**config.mk**
```make
export PLATFORM = ihp-sg13g2
export DESIGN_NAME = clk_ratio_meter
export DESIGN_NICKNAME = d
export VERILOG_FILES = /design/src/rtl/clk_pkg.sv /design/src/rtl/clk_sync.sv /design/src/rtl/clk_ratio_meter.sv
export SDC_FILE = /design/constraint.sdc
export NUM_CORES = 1
export LEC_CHECK = 0
export BUFFER_PORTS_ARGS = -buffer_cell sg13g2_buf_2
export CAP_MARGIN = 10
export CORE_MARGIN = 20
export CORE_UTILIZATION = 60
export CTS_CLUSTER_SIZE = 4
export DETAILED_ROUTE_END_ITERATION = 10
export HOLD_SLACK_MARGIN = 0.15
export PLACE_DENSITY = 0.85
export SLEW_MARGIN = 20
export SYNTH_ARGS = -nofsm -noshare
export SYNTH_HDL_FRONTEND = slang
export SYNTH_SLANG_ARGS = --single-unit
```
**constraint.sdc**
```tcl
create_clock -name i_ref_clk -period 1.4 [get_ports i_ref_clk]
set_input_delay 0.28 -clock i_ref_clk [delete_from_list [all_inputs] [get_ports i_ref_clk]]
set_output_delay 0.28 -clock i_ref_clk [all_outputs]
set_load 0.01 [all_outputs]
```
**src/rtl/clk_pkg.sv**
```systemverilog
// ============================================================================
// Module   : clk_pkg
// Brief    : Shared state encoding and default parameters for clk_ratio_meter.
// Revision : 1.0 - initial release
// ============================================================================
`default_nettype none

package clk_pkg;

   localparam int unsigned c_default_div_ratio_width = 4;
   localparam int unsigned c_default_lock_count      = 3;
   localparam int unsigned c_default_sync_stages     = 2;

   localparam int unsigned c_state_width = 2;
   localparam logic [c_state_width-1:0] c_st_idle    = 2'd0;
   localparam logic [c_state_width-1:0] c_st_seek    = 2'd1;
   localparam logic [c_state_width-1:0] c_st_measure = 2'd2;

endpackage : clk_pkg

`default_nettype wire

```
**src/rtl/clk_sync.sv**
```systemverilog
// ============================================================================
// Module   : clk_sync
// Brief    : Multi-flop synchronizer for i_meas_clk with rising-edge detect.
// Revision : 1.0 - initial release
// ============================================================================
`default_nettype none

module clk_sync
   import clk_pkg::*;
#(
   parameter int unsigned SYNC_STAGES = c_default_sync_stages
) (
   input  logic i_ref_clk,
   input  logic i_rst_n,
   input  logic i_meas_clk,
   output logic o_synced,
   output logic o_rise
);

   logic [SYNC_STAGES-1:0] r_sync;
   logic                   r_prev;

   always_ff @(posedge i_ref_clk) begin
      if (!i_rst_n) begin
         r_sync <= '0;
         r_prev <= 1'b0;
      end else begin
         r_sync <= {r_sync[SYNC_STAGES-2:0], i_meas_clk};
         r_prev <= r_sync[SYNC_STAGES-1];
      end
   end

   assign o_synced = r_sync[SYNC_STAGES-1];
   assign o_rise   = r_sync[SYNC_STAGES-1] & ~r_prev;

endmodule : clk_sync

`default_nettype wire

```
**src/rtl/clk_ratio_meter.sv**
```systemverilog
// ============================================================================
// Module   : clk_ratio_meter
// Brief    : Measures period and high time of a divided clock in ref cycles,
//            with lock detection and no-edge timeout.
// Revision : 1.0 - initial release
// ============================================================================
`default_nettype none

module clk_ratio_meter
   import clk_pkg::*;
#(
   parameter int unsigned DIV_RATIO_WIDTH = c_default_div_ratio_width,
   parameter int unsigned LOCK_COUNT      = c_default_lock_count,
   parameter int unsigned SYNC_STAGES     = c_default_sync_stages
) (
   input  logic                       i_ref_clk,
   input  logic                       i_rst_n,
   input  logic                       i_meas_en,
   input  logic                       i_meas_clk,
   output logic [DIV_RATIO_WIDTH-1:0] o_ratio,
   output logic [DIV_RATIO_WIDTH-1:0] o_high,
   output logic                       o_valid,
   output logic                       o_lock,
   output logic                       o_timeout
);

   localparam int unsigned c_match_width = $clog2(LOCK_COUNT + 1);
   localparam logic [DIV_RATIO_WIDTH-1:0] c_max_period = '1;
   localparam logic [DIV_RATIO_WIDTH-1:0] c_cnt_one    = DIV_RATIO_WIDTH'(1);
   localparam logic [c_match_width-1:0]   c_match_one  = c_match_width'(1);
   localparam logic [c_match_width-1:0]   c_lock_val   = c_match_width'(LOCK_COUNT);

   logic [c_state_width-1:0]   r_state;
   logic [c_state_width-1:0]   w_next_state;
   logic [DIV_RATIO_WIDTH-1:0] r_period;
   logic [DIV_RATIO_WIDTH-1:0] r_high_cnt;
   logic [c_match_width-1:0]   r_match;
   logic [c_match_width-1:0]   w_match_next;
   logic                       w_synced;
   logic                       w_rise;
   logic                       w_period_max;
   logic                       w_seek_start;
   logic                       w_capture;
   logic                       w_timeout_hit;
   logic                       w_count;

   clk_sync #(
      .SYNC_STAGES (SYNC_STAGES)
   ) u_clk_sync (
      .i_ref_clk  (i_ref_clk),
      .i_rst_n    (i_rst_n),
      .i_meas_clk (i_meas_clk),
      .o_synced   (w_synced),
      .o_rise     (w_rise)
   );

   assign w_period_max = (r_period == c_max_period);

   always_ff @(posedge i_ref_clk) begin
      if (!i_rst_n) begin
         r_state <= c_st_idle;
      end else begin
         r_state <= w_next_state;
      end
   end

   always_comb begin
      w_next_state = r_state;
      if (!i_meas_en) begin
         w_next_state = c_st_idle;
      end else begin
         case (r_state)
            c_st_idle:    w_next_state = c_st_seek;
            c_st_seek:    if (w_rise) w_next_state = c_st_measure;
            c_st_measure: if (!w_rise && w_period_max) w_next_state = c_st_seek;
            default:      w_next_state = c_st_idle;
         endcase
      end
   end

   always_comb begin
      w_seek_start  = 1'b0;
      w_capture     = 1'b0;
      w_timeout_hit = 1'b0;
      w_count       = 1'b0;
      if (i_meas_en) begin
         case (r_state)
            c_st_seek: begin
               w_seek_start = w_rise;
            end
            c_st_measure: begin
               w_capture     = w_rise;
               w_timeout_hit = !w_rise && w_period_max;
               w_count       = !w_rise && !w_period_max;
            end
            default: begin
               w_count = 1'b0;
            end
         endcase
      end
   end

   // Run length of captures equal to the previously reported ratio, saturating.
   always_comb begin
      w_match_next = c_match_one;
      if (r_period == o_ratio) begin
         w_match_next = (r_match == c_lock_val) ? r_match : r_match + c_match_one;
      end
   end

   always_ff @(posedge i_ref_clk) begin
      if (!i_rst_n) begin
         r_period   <= '0;
         r_high_cnt <= '0;
         r_match    <= '0;
         o_ratio    <= '0;
         o_high     <= '0;
         o_valid    <= 1'b0;
         o_lock     <= 1'b0;
         o_timeout  <= 1'b0;
      end else begin
         o_valid <= 1'b0;
         if (!i_meas_en) begin
            r_period   <= '0;
            r_high_cnt <= '0;
            r_match    <= '0;
            o_lock     <= 1'b0;
            o_timeout  <= 1'b0;
         end else if (w_seek_start) begin
            r_period   <= c_cnt_one;
            r_high_cnt <= c_cnt_one;
         end else if (w_capture) begin
            o_ratio    <= r_period;
            o_high     <= r_high_cnt;
            o_valid    <= 1'b1;
            o_timeout  <= 1'b0;
            r_match    <= w_match_next;
            o_lock     <= (w_match_next == c_lock_val);
            r_period   <= c_cnt_one;
            r_high_cnt <= c_cnt_one;
         end else if (w_timeout_hit) begin
            o_timeout  <= 1'b1;
            o_lock     <= 1'b0;
            o_ratio    <= '0;
            o_high     <= '0;
            r_match    <= '0;
            r_period   <= '0;
            r_high_cnt <= '0;
         end else if (w_count) begin
            r_period <= r_period + c_cnt_one;
            if (w_synced) begin
               r_high_cnt <= r_high_cnt + c_cnt_one;
            end
         end
      end
   end

endmodule : clk_ratio_meter

`default_nettype wire

```
==> metrics, run 1 <==
core area 0.00351 mm²; layout cell share with drive strength beyond 1 0.124; FMAX 855 MHz; Seq pwr share 0.798; Worst slew margin 0.873; Worst-Skew Late Latency around 200 ps; hold depth 2; Synth warnings 1; Pint 0.00109 W; well-tap cell count 0; setup ws final 231 ps; R2R Path End r_match[0]; Root Driver buf_2; max-fanout violation count 0; first-pass GRT wire length 5890 µm; I/O pin count 15; critical path fanouts, max 8; Yosys reg bits 26; worst slew pin tran 319 ps; initial antenna violation count 0; CP bufs+invs 0; crit-path cells nor2b_2, and3_1, nand2_2, o21ai_1; clk buf depth 2; largest net degree at the start of global routing 9; Final ANT Viol Nets 0; first-pass iteration count of the detailed router 4; grt ovf 0; Arr. time, crit path 1230 ps; TritonCTS clock tree built; die width approximately 100 µm; Layout area overhead 14.4%; DR vias 1031; pwr/cell area about 480 mW/mm²; Hold Crit Class in -> reg; port bufs 14; htree depth 2; startpoint types flip-flop; Fill cells roughly 160; Tcrit/Tclk final 0.835; GPL Wtd Cong 0.473; total CTS buffers 5; element type at the critical path end flip-flop; reg-to-reg critical path startpoint u_clk_sync.r_sync[1]; status completed; clock transition at the registers of the reported paths 70 ps; initial core utilization 0.659; HPWL after detailed placement ~2800 µm; CTS hold repair buffers 0; number of global-route vias before repair 1010; origin of the worst min-delay path i_meas_clk; clock network fraction of total power 0.176; Max IR drop VDD 3.36 mV; Synth cell types 27; Min-Delay Endpoint u_clk_sync.r_sync[0]; Final Max Tran Viols 0; Post-CTS Resized 0; Logic pwr share 0.027; Power Total 0.00126 W; Reg2Reg Depth 4; die footprint 0.0104 mm²; Sw Share 0.136; Placement Setup Slack 188 ps; Post-Route Skew 8.89 ps; setup slack, reg-to-reg 230 ps; drt initial violations approximately 100; Net Sw Power 0.000172 W; WL per Instance 20.1 µm; sequential cell area fraction in the yosys report 0.550; Post-Syn Area 0.00232 mm²; Crit path max-delay family simple AND/OR/NAND/NOR gates; Max-Cap Viols 0; Ant. Diodes 0; CP max stage delay 260 ps; Die Height around 100 µm; Setup TNS 0 ps; Via density 5.79; CP required 1460 ps; Reg area 0.00127 mm²; Avg Cell Area, Syn 17.5 µm²; crit path max-delay cell type and3_1; final wirelength between 3000 and 4000 µm; Crit Path Category reg -> reg; Final Hold Vio Count 0; GR Util All Layers 0.0504; Cell Rows 15; unrepaired setup endpoints after global routing false; post-route minimum period 1170 ps; setup repair bufs after CTS 0; LEAKAGE around 65 nW; Clock Sink Count 26; area of the multi-input gates a little over 900 µm²; Final setup viols 0; DRC Markers 0; Cells after Synth 132; nets 182
[synthesized netlist by cell type]
library cell,number,area [µm²]
inv_1,9,49.0
and4_1,1,14.5
and2_1,6,54.4
and3_1,2,25.4
xor2_1,4,58.1
nand2b_1,1,9.07
o21ai_1,10,90.7
a221oi_1,1,14.5
nor2b_2,2,25.4
nand3_1,13,118
nand2_2,1,10.9
xnor2_1,3,43.5
buf_1,1,7.26
tiehi,1,7.26
nor4_1,4,43.5
a22oi_1,2,21.7
a21oi_1,9,81.6
nor3_1,9,81.6
nor2_1,7,50.8
dfrbpq_1,26,1270
buf_4,2,29.0
buf_8,1,23.6
nand3b_1,3,38.1
nand4_1,2,21.8
nor2b_1,4,36.3
a21o_1,5,63.5
nand2_1,3,21.8
[area by class of cell]
type,instances,share of cell area
Clock buffer,5,0.0171
Clock inverter,2,0.00411
Inverter,9,0.0185
Multi-Input combinational cell,92,0.349
Sequential cell,26,0.481
Tie cell,26,0.0712
Timing Repair Buffer,18,0.0589
[power by group through the flow]
stage	registers [W]	clock network (W)	logic, W
global route	0.00100	0.000251	0.0000382
detailed placement	0.00102	0	0.0000322
CTS	0.00100	0.000228	0.0000323
floorplan	0.00102	0	0.0000235
global placement	0.00102	0	0.0000317
finish	0.00100	0.000221	0.0000336
[state kept, by name (all words and copies together) (netlist names)]
name / count
u_clk_sync.r_prev: 1
r_state: 2
o_high: 4
o_lock: 1
o_timeout: 1
o_valid: 1
o_ratio: 4
r_period: 4
r_match: 2
r_high_cnt: 4
u_clk_sync.r_sync: 2
[metrics by stage]
step                hold WS, ps   util  instances  cell area (µm²)
finish                      232  0.755        178             2650
global route                214  0.755        178             2650
CTS                         227  0.755        178             2650
detailed placement          257  0.739        171             2590
global placement            254  0.739        171             2590
floorplan                   249      -        157             2500
[worst max-delay path by stage]
stage | start | end | slack (ps) | depth (start not counted)
after floorplan | r_period[1] | o_high[1] | 460 | 5
after global placement | i_meas_en | r_period[1] | 220 | 5
after detailed placement | i_meas_en | r_period[2] | 190 | 6
after CTS | u_clk_sync.r_sync[1] | r_match[0] | 220 | 4
after global routing | u_clk_sync.r_sync[1] | r_match[0] | 130 | 4
final | u_clk_sync.r_sync[1] | r_match[0] | 230 | 4
[layout by cell type, fill, tap and decap left out, drive strengths merged, types with 3 or more instances in the layout]
cell type | netlist | final
a21oi | 9 | 9
and2 | 6 | 6
nand3b | 3 | 3
tiehi | 1 | 26
buf | 4 | 23
nand3 | 13 | 13
xnor2 | 3 | 3
nor3 | 9 | 9
a21o | 5 | 5
dfrbpq | 26 | 26
xor2 | 4 | 4
nor4 | 4 | 4
nand2 | 4 | 4
nor2b | 6 | 6
nor2 | 7 | 7
o21ai | 10 | 10
inv | 9 | 11
[cells by family (layout without fill, tap and decap cells)]
| group | Yosys count | in the layout | synth area share |
|---|---|---|---|
| flops | 26 | 26 | 0.550 |
| compound gates | 27 | 27 | 0.118 |
| simple gates | 58 | 58 | 0.238 |
| xor+xnor | 7 | 7 | 0.0439 |
| buf+inv | 13 | 34 | 0.0470 |
| other cells | 1 | 26 | 0.00313 |
[routing by layer]
layer / up-vias / GRT usage / wire length, µm
Metal2: 441 / 0.136 / 1890
Metal3: 41 / 0.0739 / 1510
Metal4: 0 / 0 / 180
Metal1: 549 / - / -
Metal5: - / 0 / 0
(Power assumes the default switching activity.)
==> inputs of run 2 (changes only) <==
--- a/config.mk
+++ b/config.mk
@@ -5,14 +5,15 @@
 export SDC_FILE = /design/constraint.sdc
 export NUM_CORES = 1
 export LEC_CHECK = 0
+export ABC_AREA = 1
 export BUFFER_PORTS_ARGS = -buffer_cell sg13g2_buf_2
 export CAP_MARGIN = 10
 export CORE_MARGIN = 20
-export CORE_UTILIZATION = 60
+export CORE_UTILIZATION = 51
 export CTS_CLUSTER_SIZE = 4
 export DETAILED_ROUTE_END_ITERATION = 10
 export HOLD_SLACK_MARGIN = 0.15
-export PLACE_DENSITY = 0.85
+export PLACE_DENSITY = 0.77
 export SLEW_MARGIN = 20
 export SYNTH_ARGS = -nofsm -noshare
 export SYNTH_HDL_FRONTEND = slang
==> constraint.sdc (replaced) <==
create_clock -name i_ref_clk -period 1 [get_ports i_ref_clk]
set_input_delay 0.2 -clock i_ref_clk [delete_from_list [all_inputs] [get_ports i_ref_clk]]
set_output_delay 0.2 -clock i_ref_clk [all_outputs]
set_load 0.01 [all_outputs]
==> run 2 against run 1 <==
  * The flow now finishes with violations (setup timing)
  * Core utilization shrank 3.3 points
  * Register-to-register slack worse by 320 ps
  * Wire length rose by 18%
  * Clock power increased by 48%
  * Worst setup slack got worse by 320 ps
  * Hold slack got worse by 1.6 ps
  * Clock-buffer cell count unchanged
  * Critical endpoint is now r_high_cnt[0]
  * Die area increased by 10%
  * Synthesized area is 0.47% lower
  * Largest power group unchanged
  * Via count increased by 13%
==> metrics, run 2 <==
status complete, but fails checks; failing checks setup timing; hold depth 3 (+1); HPWL after detailed placement 2900 µm (+2.3%); well-tap cell count 0 (unchanged); Die Height 107 µm (+5.0%); max-fanout violation count 0 (unchanged); FMAX 919 MHz (+7.5%); Seq pwr share 0.783 (-0.015); GPL Wtd Cong 0.477 (+0.93%); grt ovf 0 (unchanged); critical path fanouts, max 4 (-4); Final ANT Viol Nets 0 (unchanged); placed cell count 205 (+20%); commonest non-fill, non-tap cell in the layout nand2_1; initial antenna violation count 0 (unchanged); Arr. time, crit path 1180 ps (-50 ps); Simple-Gate Fraction of Synth Area 0.276 (+0.0381); Final Hold Vio Count 0 (unchanged); routed wl Metal3 1590 µm (+5.4%); number of global-route vias before repair 1131 (+12%); element type at the critical path end flip-flop; Cell Rows 17 (+2); most frequent cells in the layout 40 x nand2_1, 26 x tiehi, 25 x buf_2, 23 x dfrbpq_1, 21 x buf_1; Via density 5.11 (-12%); final wirelength 4210 µm (+18%); unrepaired setup endpoints after global routing true; clock transition at the registers of the reported paths 80 ps (about the same); post-synth top area share 0.553 (+0.00258); area post-placement 0.00272 mm² (+5.0%); drt initial violations 81 (-20%); Sw Share 0.146 (+0.00953); Fill cells 199 (+26%); Worst-Skew Late Latency 210 ps (about the same); Min-Delay Endpoint o_high[0]; worst slew pin tran 175 ps (-143 ps); Synth warnings 1 (unchanged); WL per Instance 18.4 µm (-8.2%); Pint 0.00153 W (+41%); port bufs 14 (unchanged); Post-Layout Cell Count 228 (+28%); die footprint 0.0115 mm² (+10%); post-synthesis xor/xnor area fraction 0.0441 (+0.000206); Root Driver buf_2; largest family of logic cells by synthesized area simple AND/OR/NAND/NOR gates; post-synthesis compound-gate area fraction 0.0811 (-0.0364); Main synth FF type dfrbpq_1; LEAKAGE 91.0 nW (+41%); Final Max Tran Viols 0 (unchanged); first-pass iteration count of the detailed router 4 (unchanged); Layout area overhead 34.2%; total CTS buffers 5 (unchanged); Tcrit/Tclk final 1.09 (+0.253); Synth area leader dfrbpq_1; setup ws final -87.6 ps (-319 ps); ranking of synthesized cells by area dfrbpq_1 55%, nand2_1 16%, a21oi_1 5.1%, nand3_1 3.9%, xnor2_1 3.8%; origin of the worst min-delay path i_rst_n; die width 107 µm (+5.0%); Post-Syn Area 0.00230 mm² (-0.47%); Hold Crit Class in -> reg; Avg Cell Area, Syn 15.3 µm² (-13%); design area 0.00309 mm² (+17%); GR Util All Layers 0.0504 (about the same); R2R Path End r_high_cnt[0]; Synth cell types 20 (-26%); startpoint types flip-flop; Clock Sink Count 26 (unchanged); setup slack, reg-to-reg -90 ps (-320 ps); Max-Cap Viols 0 (unchanged); post-route minimum period 1090 ps (-81.4 ps); Power Total 0.00179 W (+42%); Post-Route Skew 3.26 ps (-5.63 ps); clock network fraction of total power 0.182 (+0.006); Max IR drop VDD 4.04 mV (+20%); htree depth 2 (unchanged); CP required 1090 ps (-370 ps); clk buf depth 2 (unchanged); I/O pin count 15 (unchanged); Worst slew margin 0.930 (+0.0572); Ant. Diodes 0 (unchanged); Logic pwr share 0.035 (+0.008); mux cell area share after synthesis 0 (unchanged); wl on Metal2 2400 µm (+27%); Final setup viols 15 (+15); Crit Path Category reg -> reg; nets 232 (+27%); pwr/cell area 580 mW/mm² (+22%); Synth top cells by count 50 x nand2_1, 26 x dfrbpq_1, 13 x a21oi_1; core area 0.00429 mm² (+22%); Reg2Reg Depth 9 (+5); TritonCTS clock tree built; largest net degree at the start of global routing 9 (unchanged); first-pass GRT wire length 6340 µm (+7.7%); Cells after Synth 151 (+14%); DRC Markers 0 (unchanged); Setup TNS -288 ps (-288 ps); Net Sw Power 0.000262 W (+52%); most frequent cell after synthesis nand2_1; reg-to-reg critical path startpoint r_state[0]; Yosys reg bits 26 (unchanged); layout cell share with drive strength beyond 1 0.272 (+0.148); Final Core Density 0.721 (-0.0334); sequential cell area fraction in the yosys report 0.553 (+0.00258); DR vias 1166 (+13%); initial core utilization 0.537 (-0.122); wire length on Metal4 209 µm (+16%)
-- run 2: worst max-delay path by stage --
| stage | from | endpoint | slack (ps) | cells past startpoint |
|---|---|---|---|---|
| after global placement | i_meas_en | r_high_cnt[1] | 10 | 7 |
| final | r_state[0] | r_high_cnt[0] | -90 | 9 |
| after floorplan | i_meas_en | r_high_cnt[1] | 60 | 6 |
| after CTS | r_state[1] | r_period[1] | -8 | 6 |
| after detailed placement | u_clk_sync.r_sync[1] | r_period[1] | -50 | 5 |
| after global routing | u_clk_sync.r_sync[1] | r_high_cnt[0] | -250 | 8 |
-- run 2: kinds of logic (layout without fill, tap and decap cells) --
kind of cell,after synthesis,count (layout)
simple gates,81,81
flops,26,26
compound gates,20,20
buf+inv,16,68
xor+xnor,7,7
other cells,1,26
-- run 2: what timing repair did --
| action | 4_1_cts | 5_1_grt |
|---|---|---|
| setup endpoints to repair | 9 | 20 |
| hold endpoints to repair | 1 | 1 |
| gates resized for setup | 2 | 32 |
| hold buffers | 1 | 1 |
| pin swaps | 0 | 15 |
| setup buffers | 1 | 13 |
-- run 2: through the flow --
step,setup WS [ps],hold slack [ps]
detailed placement,-47.8,248
global route,-245,225
global placement,9.69,247
floorplan,57.4,241
finish,-87.6,230
CTS,-8.28,152
-- run 2: final cells by class --
| class | instances | area (µm²) | share of cell area |
|---|---|---|---|
| Clock buffer | 5 | 45.4 | 0.0147 |
| Clock inverter | 2 | 10.9 | 0.00352 |
| Timing Repair Buffer | 46 | 437 | 0.141 |
| Multi-Input combinational cell | 108 | 1040 | 0.335 |
| Tie cell | 26 | 189 | 0.0610 |
| Inverter | 15 | 94.3 | 0.0305 |
| Sequential cell | 26 | 1280 | 0.414 |
-- run 2: power groups by stage --
stage	sequential, W	clock (W)	combinational, W
4_1_cts	0.00140	0.000331	0.0000470
2_1_floorplan	0.00143	0	0.0000297
3_5_place_dp	0.00143	0	0.0000421
3_3_place_gp	0.00143	0	0.0000415
6_report	0.00140	0.000326	0.0000632
5_1_grt	0.00140	0.000367	0.0000702
-- run 2: routing by layer --
layer	vias up	share of wire	track usage
Metal1	627	-	-
Metal3	38	0.38	0.0748
Metal2	499	0.57	0.134
Metal5	-	0.0014	0
Metal4	2	0.050	0
-- run 2: worst max-delay path, cell delays in order (launching register included) --
cell	delay [ps]
dfrbpq_2	210
inv_4	30
buf_1	60
nor2_1	110
nand3_1	180
nand2_1	120
nand2_1	90
nand2_1	60
nand2_1	50
nor2_1	50
==> inputs of run 3 (changes only) <==
--- a/config.mk
+++ b/config.mk
@@ -9,11 +9,12 @@
 export BUFFER_PORTS_ARGS = -buffer_cell sg13g2_buf_2
 export CAP_MARGIN = 10
 export CORE_MARGIN = 20
-export CORE_UTILIZATION = 51
+export CORE_UTILIZATION = 59
+export CTS_BUF_LIST = sg13g2_buf_4
 export CTS_CLUSTER_SIZE = 4
 export DETAILED_ROUTE_END_ITERATION = 10
 export HOLD_SLACK_MARGIN = 0.15
-export PLACE_DENSITY = 0.77
+export PLACE_DENSITY = 0.84
 export SLEW_MARGIN = 20
 export SYNTH_ARGS = -nofsm -noshare
 export SYNTH_HDL_FRONTEND = slang
==> constraint.sdc (replaced) <==
create_clock -name i_ref_clk -period 1.1 [get_ports i_ref_clk]
set_input_delay 0.22 -clock i_ref_clk [delete_from_list [all_inputs] [get_ports i_ref_clk]]
set_output_delay 0.22 -clock i_ref_clk [all_outputs]
set_load 0.01 [all_outputs]
==> run 3 against run 2 <==
  * The flow now finishes without violations
  * Clock skew rose by 3.2 ps
  * First-iteration DRC count rose by 35%
  * Clock power rose by 11%
  * Power fell by 5.7%
  * Worst setup slack improved by 160 ps
  * Clock-buffer cell count did not move
  * Highest routed layer unchanged
==> metrics, run 3 (same netlist as run 2, synthesis figures left out) <==
Reg2Reg Depth 7 (-2); critical path fanouts, max 5 (+1); Final Hold Vio Count 0 (unchanged); initial core utilization 0.656 (+0.119); reg-to-reg critical path startpoint r_state[0]; Arr. time, crit path 1100 ps (-80 ps); R2R Path End r_high_cnt[2]; WL per Instance 18.7 µm (+1.4%); well-tap cell count 0 (unchanged); initial antenna violation count 0 (unchanged); DR vias 1131 (-3.0%); Max IR drop VDD 4.60 mV (+14%); Via density 5.26 (+2.9%); Final ANT Viol Nets 0 (unchanged); Worst slew margin 0.927 (-0.00276); status completed; worst slew pin tran 182 ps (+6.91 ps); die footprint 0.0105 mm² (-8.6%); Cell Rows 15 (-2); max-fanout violation count 0 (unchanged); most frequent cells in the layout 49 x nand2_1, 26 x dfrbpq_1, 26 x tiehi, 17 x buf_1, 15 x buf_2; Final Max Tran Viols 0 (unchanged); Final Core Density 0.814 (+0.0928); Clock Sink Count 26 (unchanged); LEAKAGE 53.2 nW (-42%); Tcrit/Tclk final 0.938 (-0.150); crit path from r_state[0]; nets 219 (-5.6%); clock transition at the registers of the reported paths 50 ps (-30 ps); GPL Wtd Cong 0.488 (+2.3%); pwr/cell area 591 mW/mm² (+2.0%); Die Height 102 µm (-4.4%); Ant. Diodes 0 (unchanged); total CTS buffers 5 (unchanged); startpoint types flip-flop; htree depth 2 (unchanged); HPWL after detailed placement 3060 µm (+5.6%); Post-Route Skew 6.44 ps (+3.18 ps); first-pass GRT wire length 6590 µm (+3.9%); largest net degree at the start of global routing 9 (unchanged); first-pass iteration count of the detailed router 4 (unchanged); clk buf depth 2 (unchanged); element type at the critical path end flip-flop; post-route minimum period 1030 ps (-56.2 ps); commonest non-fill, non-tap cell in the layout nand2_1; GR Util All Layers 0.0562 (+0.00581); Min Hold Slack 169 ps (-61.3 ps); Worst-Skew Late Latency 190 ps (-20 ps); Max-Cap Viols 0 (unchanged); origin of the worst min-delay path i_meas_clk; core area 0.00351 mm² (-18%); wl on Metal2 2240 µm (-6.5%); Hold Crit Class in -> reg; Final setup viols 0 (-15); routed wl Metal3 1510 µm (-4.8%); crit path to r_high_cnt[2]; wire length on Metal4 232 µm (+11%); DRC Markers 0 (unchanged); die width 102 µm (-4.4%); number of global-route vias before repair 1099 (-2.8%); Crit Path Category reg -> reg; setup slack, reg-to-reg 70 ps (+160 ps); CP required 1170 ps (+80 ps); Root Driver buf_4; TritonCTS clock tree built; I/O pin count 15 (unchanged); layout cell share with drive strength beyond 1 0.144 (-0.128); FMAX 970 MHz (+5.4%); grt ovf 0 (unchanged); Layout area overhead 24.0%; port bufs 14 (unchanged); hold depth 3 (unchanged); final wirelength 4020 µm (-4.4%); drt initial violations 109 (+35%); Setup TNS 0 ps (+288 ps)
-- run 3: per-layer routing --
layer / track usage / up-vias / share of wire
Metal1: - / 600 / -
Metal3: 0.0804 / 45 / 0.38
Metal5: 0 / - / 0.0075
Metal2: 0.151 / 483 / 0.56
Metal4: 0.00274 / 3 / 0.058
-- run 3: how the worst min path moves through the flow --
stage	endpoint	slack, ps
finish	u_clk_sync.r_sync[0]	170
detailed placement	u_clk_sync.r_sync[1]	270
floorplan	u_clk_sync.r_sync[1]	240
CTS	u_clk_sync.r_sync[0]	160
global route	u_clk_sync.r_sync[0]	150
global placement	u_clk_sync.r_sync[1]	260
-- run 3: per-stage QoR --
step                cell area [µm²]  power, W  cells  setup WS, ps
floorplan                      2490   0.00133    176           137
global placement               2700   0.00134    202          45.7
detailed placement             2700   0.00134    202         -38.8
CTS                            2780   0.00170    209          36.0
global route                   2860   0.00174    215         -25.4
finish                         2860   0.00169    215          68.5
-- run 3: power by group --
part	internal [W]	total [W]	switching, W
combinational	0.0000115	0.0000432	0.0000317
clock	0.000173	0.000362	0.000188
sequential	0.00128	0.00128	0.00000245
-- run 3: area by class of cell --
| class | count | area (µm²) |
|---|---|---|
| tie | 26 | 189 |
| clock inverter | 2 | 10.9 |
| inverter | 15 | 90.7 |
| clock buffer | 5 | 72.6 |
| sequential | 26 | 1270 |
| multi-input combinational | 108 | 938 |
| fill | 150 | 653 |
| timing repair buffer | 33 | 283 |
-- run 3: worst max-delay path: stages, from the launching register on --
cell and delay [ps]:
dfrbpq_1 190, inv_4 40, nand3_1 120, nor2b_2 130, nand3_1 210, buf_1 120
nand2_1 40, a21oi_1 60
-- run 3: what timing repair did --
| action | in CTS | in global routing |
|---|---|---|
| hold buffers | 0 | 0 |
| resized for setup | 0 | 4 |
| endpoints found under the setup margin | 0 | 6 |
| setup buffers | 0 | 6 |
